`src/rtl/fetch_pc_queue.sv`:
```
// Instruction-fetch front end: sequential PC generation, single-outstanding memory fetch, PC/instruction queue to decode.
// Optional FETCH_ALIGN_CHK_EN: misaligned redirect raises a sticky fault that blocks issue.
module fetch_pc_queue #(
  parameter int unsigned        ADDR_W   = 32,
  parameter int unsigned        DATA_W   = 32,
  parameter int unsigned        DEPTH    = 4,
  parameter logic [ADDR_W-1:0]  RESET_PC = '0,
  parameter int unsigned        STEP     = 4
) (
  input  logic              clk,
  input  logic              rst,
  input  logic              stall_i,
  input  logic              redirect_i,
  input  logic [ADDR_W-1:0] redirect_pc_i,
  output logic              mem_req_o,
  output logic [ADDR_W-1:0] mem_addr_o,
  input  logic              mem_gnt_i,
  input  logic              mem_rvalid_i,
  input  logic [DATA_W-1:0] mem_rdata_i,
  output logic              if_valid_o,
  output logic [ADDR_W-1:0] if_pc_o,
  output logic [DATA_W-1:0] if_inst_o,
  input  logic              if_ready_i,
  output logic              fault_o
);

  localparam int unsigned PTR_W = $clog2(DEPTH);
  localparam int unsigned CNT_W = PTR_W + 1;

  typedef enum logic [1:0] {IDLE, REQ, WAIT} state_t;

  state_t              state, state_n;
  logic [ADDR_W-1:0]   fetch_pc, fetch_pc_n;
  logic [ADDR_W-1:0]   req_pc, req_pc_n;
  logic                discard, discard_n;
  logic                fault_q;
  logic                push, pop;
  logic [ADDR_W-1:0]   redirect_tgt;

  logic [ADDR_W-1:0]   q_pc   [DEPTH];
  logic [DATA_W-1:0]   q_inst [DEPTH];
  logic [CNT_W-1:0]    wr_ptr, rd_ptr;
  logic [CNT_W-1:0]    count;

`ifdef FETCH_ALIGN_CHK_EN
  logic fault_n;

  assign redirect_tgt = redirect_pc_i;

  // Sticky until a redirect to an aligned target.
  always_comb begin
    fault_n = fault_q;
    if (redirect_i) fault_n = |redirect_pc_i[1:0];
  end

  always_ff @(posedge clk) begin
    if (rst) fault_q <= 1'b0;
    else     fault_q <= fault_n;
  end
`else
  assign redirect_tgt = redirect_pc_i & ~ADDR_W'(3);
  assign fault_q      = 1'b0;
`endif

  assign fault_o = fault_q;

  // Next-state, PC bookkeeping and queue push/pop decisions.
  always_comb begin
    state_n    = state;
    fetch_pc_n = fetch_pc;
    req_pc_n   = req_pc;
    discard_n  = discard;
    push       = 1'b0;
    pop        = if_valid_o && if_ready_i && !redirect_i;
    unique case (state)
      IDLE: begin
        if (!stall_i && !redirect_i && (count < CNT_W'(DEPTH)) && !fault_q) begin
          state_n  = REQ;
          req_pc_n = fetch_pc;
        end
      end
      REQ: begin
        if (mem_gnt_i) begin
          state_n = WAIT;
          if (!redirect_i && !discard) fetch_pc_n = fetch_pc + ADDR_W'(STEP);
        end
      end
      WAIT: begin
        if (mem_rvalid_i) begin
          state_n   = IDLE;
          push      = !discard && !redirect_i;
          discard_n = 1'b0;
        end
      end
      default: state_n = IDLE;
    endcase
    // A response retiring in the redirect cycle needs no discard.
    if (redirect_i) begin
      fetch_pc_n = redirect_tgt;
      if ((state == REQ) || ((state == WAIT) && !mem_rvalid_i)) discard_n = 1'b1;
    end
  end

  always_ff @(posedge clk) begin
    if (rst) begin
      state    <= IDLE;
      fetch_pc <= RESET_PC;
      req_pc   <= RESET_PC;
      discard  <= 1'b0;
    end else begin
      state    <= state_n;
      fetch_pc <= fetch_pc_n;
      req_pc   <= req_pc_n;
      discard  <= discard_n;
    end
  end

  // PC/instruction queue; redirect flush takes priority over push and pop.
  always_ff @(posedge clk) begin
    if (rst) begin
      wr_ptr <= '0;
      rd_ptr <= '0;
      count  <= '0;
      for (int i = 0; i < int'(DEPTH); i++) begin
        q_pc[i]   <= '0;
        q_inst[i] <= '0;
      end
    end else if (redirect_i) begin
      wr_ptr <= '0;
      rd_ptr <= '0;
      count  <= '0;
    end else begin
      if (push) begin
        q_pc[wr_ptr[PTR_W-1:0]]   <= req_pc;
        q_inst[wr_ptr[PTR_W-1:0]] <= mem_rdata_i;
        wr_ptr                    <= wr_ptr + CNT_W'(1);
      end
      if (pop) rd_ptr <= rd_ptr + CNT_W'(1);
      unique case ({push, pop})
        2'b10:   count <= count + CNT_W'(1);
        2'b01:   count <= count - CNT_W'(1);
        default: count <= count;
      endcase
    end
  end

  assign mem_req_o  = (state == REQ);
  assign mem_addr_o = req_pc;
  assign if_valid_o = (wr_ptr != rd_ptr);
  assign if_pc_o    = q_pc[rd_ptr[PTR_W-1:0]];
  assign if_inst_o  = q_inst[rd_ptr[PTR_W-1:0]];

endmodule

```
`config.mk`:
```
export PLATFORM = asap7
export DESIGN_NAME = fetch_pc_queue
export DESIGN_NICKNAME = d
export VERILOG_FILES = /design/src/rtl/fetch_pc_queue.sv
export SDC_FILE = /design/constraint.sdc
export NUM_CORES = 1
export LEC_CHECK = 0
export ABC_AREA = 1
export ABC_CLOCK_PERIOD_IN_PS = 640
export BUFFER_PORTS_ARGS = -buffer_cell BUFx4_ASAP7_75t_R
export CORE_MARGIN = 1.2
export CORE_UTILIZATION = 30
export CORNER = WC
export DETAILED_ROUTE_END_ITERATION = 10
export GPL_ROUTABILITY_DRIVEN = 1
export PLACE_DENSITY = 0.57
export SETUP_SLACK_MARGIN = 40.0
export SYNTH_ARGS = -nofsm -noshare
export SYNTH_HDL_FRONTEND = slang
export SYNTH_SLANG_ARGS = --single-unit
```
`constraint.sdc`:
```
# times in ps, capacitances in fF
create_clock -name clk -period 640 [get_ports clk]
set_clock_uncertainty 15 [all_clocks]
set_input_delay 32 -clock clk [delete_from_list [all_inputs] [get_ports clk]]
set_output_delay 32 -clock clk [all_outputs]
set_load 10 [all_outputs]
```
==> results of run 1 <==
cell families (layout without fill, tap and decap cells):
| group | Yosys count | in the layout | share of synthesized area [%] |
|---|---|---|---|
| other | 1 | 5 | 0.0206 |
| flip-flops | 322 | 322 | 44.2 |
| adder cells (fa/ha/maj) | 1 | 1 | 0.0961 |
| AND/OR/NAND/NOR | 418 | 418 | 17.7 |
| XOR/XNOR | 4 | 4 | 0.302 |
| AO/OA/AOI/OAI | 627 | 627 | 29.5 |
| buffers and inverters | 264 | 581 | 8.21 |
worst max-delay path by stage:
stage | startpoint | to | slack, ps
2_1_floorplan | wr_ptr[0] | count[2] | 57
3_5_place_dp | state[1] | q_pc[3][14] | 113
5_1_grt | register | if_pc_o[21] | 38
6_report | register | if_pc_o[14] | 53
4_1_cts | register | if_pc_o[21] | 42
3_3_place_gp | state[1] | q_pc[3][14] | 113
report_power, final:
group | internal [mW] | switching (mW)
Sequential | 0.479 | 0.00720
Clock | 0.210 | 0.166
Combinational | 0.0430 | 0.0599
critical path: stages (launching register included):
cell	delay [ps]
DFFHQNx3_ASAP7_75t_R	126
BUFx3_ASAP7_75t_R	91
AO21x1_ASAP7_75t_R	54
AO21x1_ASAP7_75t_R	38
NAND2x1_ASAP7_75t_R	26
BUFx4_ASAP7_75t_R	57
routing by layer:
layer | GRT usage (%) | wire length [um] | vias to the layer above
M1 | - | - | 6060
M2 | 18.6 | 2250 | 8435
M3 | 15.0 | 2520 | 762
M4 | 1.95 | 466 | 109
M5 | 0.952 | 119 | 0
M6 | 0 | 0 | 0
M7 | 0 | 0 | -
sequential cells by signal, summed over array words and instances, names as in the netlist, named ones only:
name and cells:
q_inst 128, q_pc 120, fetch_pc 30, mem_addr_o 30
count 3, rd_ptr 3, wr_ptr 3, state 2
discard 1
cells in the final DEF (no fill, tap or decap), types with 12 or more instances in the layout:
master	Yosys	layout
AND2x2_ASAP7_75t_R	19	19
AND3x1_ASAP7_75t_R	19	19
AO21x1_ASAP7_75t_R	445	442
AOI21x1_ASAP7_75t_R	31	31
AOI22x1_ASAP7_75t_R	20	20
BUFx16f_ASAP7_75t_R	0	18
BUFx2_ASAP7_75t_R	124	245
BUFx4_ASAP7_75t_R	0	162
DFFHQNx1_ASAP7_75t_R	322	320
INVx1_ASAP7_75t_R	110	107
NAND2x1_ASAP7_75t_R	123	123
NOR2x1_ASAP7_75t_R	225	225
OA211x2_ASAP7_75t_R	33	33
OAI21x1_ASAP7_75t_R	19	19
OAI22x1_ASAP7_75t_R	63	63
OR3x1_ASAP7_75t_R	12	12
area by class of cell:
cell class	instances	area, um2	share of cell area [%]
Tie cell	5	0.219	0.0862
Sequential cell	322	94.0	37.0
Clock buffer	32	8.22	3.24
Inverter	113	5.10	2.01
Tap cell	246	7.17	2.83
Timing Repair Buffer	434	37.8	14.9
Multi-Input combinational cell	1050	101	39.9
Clock inverter	2	0.175	0.0689
timing repair:
action	in CTS	in global routing
setup endpoints to repair	1	16
endpoints found under the hold margin	172	1
hold buffers	233	1
gates resized for setup	2	2
==> impl_table.tex, run 1 <==
\begin{tabular}{lr}
\hline
Metric & Value \\
\hline
\multicolumn{2}{l}{\textbf{Run status}} \\
\quad Status & completed \\
\multicolumn{2}{l}{\textbf{Detailed routing}} \\
\quad Initial detailed-routing violation count & 305 \\
\quad Number of routed nets with antenna violations & 0 \\
\quad DR vias & 15400 \\
\quad Mean routed wirelength per cell & 2.43 um \\
\quad DR vias/cell & 6.97 \\
\quad Residual DRC count & 0 \\
\quad Total iterations of the first detailed-routing run & 4 \\
\quad Aggregate routed wire length & 5350 um \\
\multicolumn{2}{l}{\textbf{Timing}} \\
\quad Worst hold margin & 6.73 ps \\
\quad Shortest clock period the worst path allows after layout & 587 ps \\
\quad Endpoints failing hold & 0 \\
\quad Final critical-path setup slack & 53.5 ps \\
\quad Rel. slew slack & 21.8\% \\
\quad Total negative setup slack & 0 ps \\
\quad Final Setup Violations & 0 \\
\quad Maximum clock rate & 1710 MHz \\
\quad Slew at the pin closest to its max-slew limit & 250 ps \\
\quad Setup repair after global routing missed its margin & yes \\
\quad Period utilization & 91.6\% \\
\quad Count of final max-slew check failures & 0 \\
\multicolumn{2}{l}{\textbf{Yosys}} \\
\quad Warning count from the yosys run & 1 \\
\quad Leading area contributor after synthesis & DFFHQNx1\_ASAP7\_75t\_R \\
\quad Share of the yosys chip area belonging to registers & 44.2\% \\
\quad Most used standard cells in the synthesized netlist & AO21x1\_ASAP7\_75t\_R (445), DFFHQNx1\_ASAP7\_75t\_R (322), NOR2x1\_ASAP7\_75t\_R (225) \\
\quad Synth Cell Area & 213 um2 \\
\quad Top-count cell post-synth & AO21x1\_ASAP7\_75t\_R \\
\quad Synth cell types & 31 \\
\quad Ys async rst share & 0\% \\
\quad Average footprint of a synthesized cell & 0.130 um2 \\
\quad Share of the synthesized area in the top cell type & 44.2\% \\
\quad Cell count after synthesis & 1637 \\
\quad Synthesized flop and latch total & 322 \\
\quad Synth top area cells & DFFHQNx1\_ASAP7\_75t\_R (44\%), AO21x1\_ASAP7\_75t\_R (18\%), NOR2x1\_ASAP7\_75t\_R (9.3\%) \\
\quad Top\_reg\_cell synth & DFFHQNx1\_ASAP7\_75t\_R \\
\multicolumn{2}{l}{\textbf{Place}} \\
\quad Placement-stage worst setup slack & 113 ps \\
\quad Number of input and output port buffers inserted & 162 \\
\quad DP Cell Count & 1936 \\
\quad Final estimated routing congestion in global placement & 0.524 \\
\quad DP Area & 228 um2 \\
\quad Detailed-placement wirelength estimate & 3400 um \\
\multicolumn{2}{l}{\textbf{Critical path}} \\
\quad Crit Path Category & reg2out \\
\quad Register-to-register setup slack & 78 ps \\
\quad Kind of capture point of the worst setup path & primary output \\
\quad Startpoint of the worst-slack reg-to-reg timing path & state[1] \\
\quad Highest fanout seen on the critical path & 44 \\
\quad Worst reg2reg endpoint & q\_inst[3][14] \\
\quad Data arrival at the endpoint of the critical path & 540 ps \\
\quad Critical path required time & 593 ps \\
\quad Worst R2R Path Depth & 10 \\
\quad Type of origin of the critical path & register \\
\multicolumn{2}{l}{\textbf{Finish}} \\
\quad End-of-flow core utilization & 36.1\% \\
\quad Total inserted antenna cells & 0 \\
\quad Number of filler cells placed in the layout & 3282 \\
\quad Synth-to-Final Area Change & 19.5\% \\
\quad Post-layout instance area & 254 um2 \\
\quad Post-route non-filler standard cell count & 2204 \\
\quad Nets@finish & 2018 \\
\quad Ratio of cells with drive above 1 in the final layout & 28.5\% \\
\multicolumn{2}{l}{\textbf{Power}} \\
\quad Total power divided by cell area & 3810 nW/um2 \\
\quad Worst vdd rail ir drop & 2.12 mV \\
\quad Total leakage power & 3480 nW \\
\quad Total power after layout & 0.968 mW \\
\multicolumn{2}{l}{\textbf{Clock tree}} \\
\quad H-tree levels & 1 \\
\quad Post CTS Setup Buffer Count & 0 \\
\quad TritonCTS sink count & 322 \\
\quad Clk Latency, worst-skew pair & 128 ps \\
\quad Clock tree from TritonCTS & built \\
\quad Clock Root Buffer & BUFx8\_ASAP7\_75t\_R \\
\quad Maximum clock path buffer count & 3 \\
\quad Clock slew seen by the registers of the worst setup and hold paths & 24 ps \\
\quad Number of clock buffers inserted by TritonCTS & 20 \\
\multicolumn{2}{l}{\textbf{Floorplanning}} \\
\quad Rows & 98 \\
\quad Die X-Extent & 29.0 um \\
\quad Boundary pin count & 170 \\
\quad Floorplan die area & 842 um2 \\
\quad Starting utilization of the core area & 30.2\% \\
\quad Placeable core region & 703 um2 \\
\quad Die Height & 29.0 um \\
\multicolumn{2}{l}{\textbf{GRT}} \\
\quad Global Route Usage Sum & 7.51\% \\
\quad Via count of the first global-routing pass & 14600 \\
\quad Largest net degree at the start of global routing & 81 \\
\quad Grt ovf & 0 \\
\quad First-pass GRT wire length & 8120 um \\
\multicolumn{2}{l}{\textbf{Hold path}} \\
\quad Hold WC Path Type & in2reg \\
\quad Start point of the worst min-delay path & redirect\_pc\_i[21] \\
\quad Worst hold stages & 6 \\
\quad Worst min-delay path endpoint & fetch\_pc[21] \\
\multicolumn{2}{l}{\textbf{Run}} \\
\quad Max Cap Viol & 0 \\
\hline
\end{tabular}
Note: power is estimated with default switching activity, not from simulation.
==> run 2, diff against run 1 <==
- ABC_CLOCK_PERIOD_IN_PS: 640 -> 724
- CAP_MARGIN: default -> 5
- RECOVER_POWER: default -> 25
- clock period: 640 -> 724 ps (I/O delays scaled with it)
==> impl_table.tex, run 2 (synthesized netlist as in run 1, its figures left out) <==
\begin{tabular}{lr}
\hline
Metric & Value \\
\hline
\multicolumn{2}{l}{\textbf{Floorplanning}} \\
\quad Die Height & 29.0 um \\
\quad Rows & 98 \\
\quad Boundary pin count & 170 \\
\quad Starting utilization of the core area & 30.2\% \\
\quad Floorplan die area & 842 um2 \\
\quad Placeable core region & 703 um2 \\
\quad Die X-Extent & 29.0 um \\
\multicolumn{2}{l}{\textbf{Timing}} \\
\quad Rel. slew slack & -15.1\% \\
\quad Maximum clock rate & 1520 MHz \\
\quad Final Setup Violations & 0 \\
\quad Setup repair after global routing missed its margin & no \\
\quad Worst hold margin & 11.8 ps \\
\quad Shortest clock period the worst path allows after layout & 659 ps \\
\quad Period utilization & 91.0\% \\
\quad Total negative setup slack & 0 ps \\
\quad Slew at the pin closest to its max-slew limit & 368 ps \\
\quad Count of final max-slew check failures & 36 \\
\quad Endpoints failing hold & 0 \\
\multicolumn{2}{l}{\textbf{Detailed routing}} \\
\quad Mean routed wirelength per cell & 2.45 um \\
\quad Number of routed nets with antenna violations & 0 \\
\quad DR vias/cell & 7.02 \\
\quad Aggregate routed wire length & 5390 um \\
\quad Initial detailed-routing violation count & 341 \\
\quad Total iterations of the first detailed-routing run & 4 \\
\quad Residual DRC count & 0 \\
\quad DR vias & 15500 \\
\multicolumn{2}{l}{\textbf{Finish}} \\
\quad Total inserted antenna cells & 0 \\
\quad Area taken by multi-input logic gates & 101 um2 \\
\quad Most common cell after layout, fill and taps aside & AO21x1\_ASAP7\_75t\_R \\
\quad Top Registers & q\_inst x128, q\_pc x120 \\
\quad End-of-flow core utilization & 35.9\% \\
\quad Nets@finish & 2015 \\
\quad Commonest non-fill, non-tap cells in the layout & AO21x1\_ASAP7\_75t\_R (442), DFFHQNx1\_ASAP7\_75t\_R (320), BUFx2\_ASAP7\_75t\_R (288) \\
\quad Register bank with the most flops & q\_inst \\
\quad Flip-flop and latch area & 94.0 um2 \\
\quad Synth-to-Final Area Change & 18.6\% \\
\quad Largest register FFs & 128 \\
\quad Ratio of cells with drive above 1 in the final layout & 28.2\% \\
\quad Number of filler cells placed in the layout & 3285 \\
\multicolumn{2}{l}{\textbf{Power}} \\
\quad Share of total power in sequential cells & 49.9\% \\
\quad Internal Dissipation & 0.652 mW \\
\quad Power share of the clock group & 39.4\% \\
\quad Total power divided by cell area & 3420 nW/um2 \\
\quad Net load switching power & 0.206 mW \\
\quad Net switching fraction of the power & 23.9\% \\
\quad Worst vdd rail ir drop & 1.92 mV \\
\quad Total leakage power & 3400 nW \\
\quad Total power after layout & 0.862 mW \\
\quad Combinational cell fraction of total power & 10.7\% \\
\multicolumn{2}{l}{\textbf{GRT}} \\
\quad Grt ovf & 0 \\
\quad Via count of the first global-routing pass & 14500 \\
\quad Largest net degree at the start of global routing & 83 \\
\quad First-pass GRT wire length & 8120 um \\
\quad Global Route Usage Sum & 7.52\% \\
\multicolumn{2}{l}{\textbf{Place}} \\
\quad Detailed-placement wirelength estimate & 3290 um \\
\quad Final estimated routing congestion in global placement & 0.537 \\
\quad Number of input and output port buffers inserted & 162 \\
\multicolumn{2}{l}{\textbf{Critical path}} \\
\quad Type of origin of the critical path & register \\
\quad Worst reg2reg endpoint & q\_pc[3][8] \\
\quad Data arrival at the endpoint of the critical path & 608 ps \\
\quad Kind of capture point of the worst setup path & primary output \\
\quad Worst R2R Path Depth & 9 \\
\quad Startpoint of the worst-slack reg-to-reg timing path & state[1] \\
\quad Register-to-register setup slack & 111 ps \\
\quad Highest fanout seen on the critical path & 46 \\
\quad Critical path required time & 673 ps \\
\quad Crit Path Category & reg2out \\
\multicolumn{2}{l}{\textbf{Clock tree}} \\
\quad Clock slew seen by the registers of the worst setup and hold paths & 23 ps \\
\quad TritonCTS sink count & 322 \\
\quad Clk Latency, worst-skew pair & 129 ps \\
\quad Clock Root Buffer & BUFx8\_ASAP7\_75t\_R \\
\quad Number of clock buffers inserted by TritonCTS & 20 \\
\quad H-tree levels & 1 \\
\quad Clock tree from TritonCTS & built \\
\quad Maximum clock path buffer count & 3 \\
\multicolumn{2}{l}{\textbf{Hold path}} \\
\quad Hold WC Path Type & in2reg \\
\quad Worst hold stages & 4 \\
\quad Start point of the worst min-delay path & mem\_gnt\_i \\
\quad Worst min-delay path endpoint & state[1] \\
\multicolumn{2}{l}{\textbf{Run status}} \\
\quad Status & complete, but fails checks \\
\quad Violations in the final reports & slew limit \\
\multicolumn{2}{l}{\textbf{Run}} \\
\quad Max Cap Viol & 0 \\
\hline
\end{tabular}
## run 2: cell types whose count changed in the layout (fill, tap and decap cells not counted), moves of 4 or more
| cell | delta |
|---|---|
| BUFx2_ASAP7_75t_R | +43 |
| BUFx5_ASAP7_75t_R | -4 |
| BUFx4_ASAP7_75t_R | -33 |
| BUFx10_ASAP7_75t_R | +4 |
| BUFx3_ASAP7_75t_R | -5 |
## run 2: how the worst max path moves through the flow
stage,end,cells after the start,startpoint
floorplan,count[2],11,wr_ptr[0]
global placement,q_pc[2][20],6,rst
detailed placement,if_inst_o[25],6,register
CTS,if_inst_o[25],6,register
global route,if_inst_o[24],6,register
finish,if_inst_o[27],6,register
## run 2: timing repair
action / 4_1_cts / 5_1_grt
hold buffers: 243 / 0
hold endpoints to repair: 169 / 0
resized for setup: 2 / 1
setup buffers: 0 / 1
endpoints found under the setup margin: 29 / 39
## run 2: cell type report
| type | instances | share of cell area [%] |
|---|---|---|
| sequential | 322 | 37.3 |
| timing repair buffer | 431 | 14.3 |
| clock buffer | 36 | 3.44 |
| tie | 5 | 0.0868 |
| tap | 246 | 2.85 |
| inverter | 113 | 2.02 |
| multi-input combinational | 1050 | 40.0 |
## run 2: per-stage QoR
step | cell area, um2 | std cells | setup WS [ps]
after global routing | 252 | 2203 | 44.3
after floorplan | 213 | 1641 | 141
after CTS | 253 | 2202 | 48.0
after detailed placement | 227 | 1923 | 164
final | 252 | 2203 | 65.1
after global placement | 227 | 1923 | 162
## run 2: critical path, stage by stage (launching register included)
cell	delay, ps
DFFHQNx3_ASAP7_75t_R	147
INVx5_ASAP7_75t_R	78
BUFx6f_ASAP7_75t_R	81
AO21x1_ASAP7_75t_R	43
AO21x1_ASAP7_75t_R	28
NAND2x1_ASAP7_75t_R	16
BUFx4_ASAP7_75t_R	56
## run 2: power by group through the flow
stage	logic [mW]	clock network [mW]	registers (mW)
after floorplan	0.0588	0	0.443
after global placement	0.0763	0	0.444
after detailed placement	0.0763	0	0.444
after CTS	0.0943	0.345	0.430
after global routing	0.0967	0.357	0.430
final	0.0922	0.339	0.430
## run 2: metal layers
layer	wire [um]	vias to the layer above	track usage [%]
M1	-	6056	-
M2	2310	8557	18.5
M3	2500	725	15.0
M4	458	117	2.05
M5	120	2	1.00
M6	0	0	0
M7	0	-	0
==> run 3, diff against run 2 <==
- ABC_CLOCK_PERIOD_IN_PS: 724 -> 710
- clock period: 724 -> 710 ps (I/O delays scaled with it)
==> impl_table.tex, run 3 (synthesized netlist as in run 1, its figures left out) <==
\begin{tabular}{lr}
\hline
Metric & Value \\
\hline
\multicolumn{2}{l}{\textbf{Run status}} \\
\quad Status & complete, but fails checks \\
\quad Violations in the final reports & slew limit \\
\multicolumn{2}{l}{\textbf{Clock tree}} \\
\quad H-tree levels & 1 \\
\quad Clock slew seen by the registers of the worst setup and hold paths & 24 ps \\
\quad Clock Root Buffer & BUFx8\_ASAP7\_75t\_R \\
\quad Clk Latency, worst-skew pair & 133 ps \\
\quad Number of clock buffers inserted by TritonCTS & 21 \\
\quad Clock tree from TritonCTS & built \\
\quad Maximum clock path buffer count & 3 \\
\quad TritonCTS sink count & 322 \\
\multicolumn{2}{l}{\textbf{Critical path}} \\
\quad Highest fanout seen on the critical path & 24 \\
\quad Crit Path Category & reg2out \\
\quad Type of origin of the critical path & register \\
\quad Data arrival at the endpoint of the critical path & 584 ps \\
\quad Critical path required time & 660 ps \\
\quad Kind of capture point of the worst setup path & primary output \\
\multicolumn{2}{l}{\textbf{Finish}} \\
\quad Commonest non-fill, non-tap cells in the layout & AO21x1\_ASAP7\_75t\_R (442), DFFHQNx1\_ASAP7\_75t\_R (320), BUFx2\_ASAP7\_75t\_R (279) \\
\quad Synth-to-Final Area Change & 19.0\% \\
\quad Post-layout instance area & 253 um2 \\
\quad Largest register FFs & 128 \\
\quad Register bank with the most flops & q\_inst \\
\quad Total inserted antenna cells & 0 \\
\quad Most common cell after layout, fill and taps aside & AO21x1\_ASAP7\_75t\_R \\
\quad Nets@finish & 2016 \\
\quad Ratio of cells with drive above 1 in the final layout & 28.2\% \\
\quad Top Registers & q\_inst x128, q\_pc x120 \\
\multicolumn{2}{l}{\textbf{GRT}} \\
\quad Grt ovf & 0 \\
\quad Global Route Usage Sum & 7.49\% \\
\quad Via count of the first global-routing pass & 14500 \\
\quad Largest net degree at the start of global routing & 73 \\
\quad First-pass GRT wire length & 8080 um \\
\multicolumn{2}{l}{\textbf{Power}} \\
\quad Power share of the clock group & 39.8\% \\
\quad Total power divided by cell area & 3500 nW/um2 \\
\quad Total leakage power & 3400 nW \\
\quad Internal Dissipation & 0.662 mW \\
\quad Net switching fraction of the power & 24.7\% \\
\quad Combinational cell fraction of total power & 10.5\% \\
\quad Total power after layout & 0.884 mW \\
\quad Net load switching power & 0.219 mW \\
\quad Worst vdd rail ir drop & 2.28 mV \\
\quad Share of total power in sequential cells & 49.6\% \\
\multicolumn{2}{l}{\textbf{Place}} \\
\quad Number of input and output port buffers inserted & 162 \\
\quad Final estimated routing congestion in global placement & 0.531 \\
\quad Detailed-placement wirelength estimate & 3370 um \\
\quad Placement-stage worst setup slack & 149 ps \\
\quad DP Area & 227 um2 \\
\multicolumn{2}{l}{\textbf{Detailed routing}} \\
\quad DR vias/cell & 7.02 \\
\quad Initial detailed-routing violation count & 308 \\
\quad Total iterations of the first detailed-routing run & 4 \\
\quad DR vias & 15500 \\
\quad Mean routed wirelength per cell & 2.43 um \\
\quad Aggregate routed wire length & 5350 um \\
\quad Number of routed nets with antenna violations & 0 \\
\quad Residual DRC count & 0 \\
\multicolumn{2}{l}{\textbf{Hold path}} \\
\quad Hold WC Path Type & in2reg \\
\multicolumn{2}{l}{\textbf{Floorplanning}} \\
\quad Boundary pin count & 170 \\
\quad Starting utilization of the core area & 30.2\% \\
\quad Rows & 98 \\
\quad Placeable core region & 703 um2 \\
\quad Floorplan die area & 842 um2 \\
\quad Die Height & 29.0 um \\
\quad Die X-Extent & 29.0 um \\
\multicolumn{2}{l}{\textbf{Timing}} \\
\quad Count of final max-slew check failures & 37 \\
\quad Rel. slew slack & -18.7\% \\
\quad Shortest clock period the worst path allows after layout & 634 ps \\
\quad Total negative setup slack & 0 ps \\
\quad Setup repair after global routing missed its margin & no \\
\quad Period utilization & 89.3\% \\
\quad Final critical-path setup slack & 75.9 ps \\
\quad Endpoints failing hold & 0 \\
\quad Maximum clock rate & 1580 MHz \\
\quad Slew at the pin closest to its max-slew limit & 380 ps \\
\quad Final Setup Violations & 0 \\
\multicolumn{2}{l}{\textbf{Run}} \\
\quad Max Cap Viol & 0 \\
\hline
\end{tabular}
## run 3: final timing paths
check,start,endpoint,slack (ps),depth (start not counted)
worst min-delay path,redirect_pc_i[15],fetch_pc[15],5,6
worst max-delay path,register,if_pc_o[21],76,6
worst max register to register,state[1],fetch_pc[21],105,10
worst min register to register,mem_addr_o[25],q_pc[3][25],54,1
## run 3: cell type report
cell class	instances	area, um2
clock buffer	32	8.25
sequential	322	94.0
clock inverter	5	1.01
tap	246	7.17
inverter	113	5.09
fill	3288	450
multi-input combinational	1050	101
timing repair buffer	431	36.1
tie	5	0.219
## run 3: layer usage
layer | vias up | wire length [um] | track usage, %
M7 | - | 0 | 0
M2 | 8489 | 2310 | 18.9
M4 | 126 | 493 | 1.98
M6 | 0 | 0 | 0
M5 | 0 | 133 | 1.15
M1 | 6058 | - | -
M3 | 807 | 2420 | 14.5
## run 3: per-stage QoR
step           std cells  utilization (%)  hold slack, ps
3_5_place_dp        1931             32.4            60.2
6_report            2204             36.0            4.88
4_1_cts             2203             36.1           0.235
3_3_place_gp        1931             32.4            59.6
5_1_grt             2204             36.0            1.59
2_1_floorplan       1641                -            25.1
## run 3: what timing repair did
item | CTS | global route
hold buffers | 234 | 1
resized for setup | 1 | 2
setup buffers | 1 | 0
setup endpoints to repair | 40 | 10
endpoints found under the hold margin | 169 | 1
## run 3: critical path, stage by stage, from the launching register on
cell	delay, ps
DFFHQNx3_ASAP7_75t_R	155
INVx5_ASAP7_75t_R	61
BUFx4f_ASAP7_75t_R	70
AO21x1_ASAP7_75t_R	38
AO21x1_ASAP7_75t_R	27
NAND2x1_ASAP7_75t_R	24
BUFx4_ASAP7_75t_R	61
## run 3: power groups by stage
| stage | clock, mW | combinational (mW) | sequential, mW |
|---|---|---|---|
| floorplan | 0 | 0.0599 | 0.452 |
| global placement | 0 | 0.0781 | 0.453 |
| detailed placement | 0 | 0.0782 | 0.453 |
| CTS | 0.357 | 0.0959 | 0.439 |
| global route | 0.370 | 0.0978 | 0.439 |
| finish | 0.352 | 0.0933 | 0.439 |
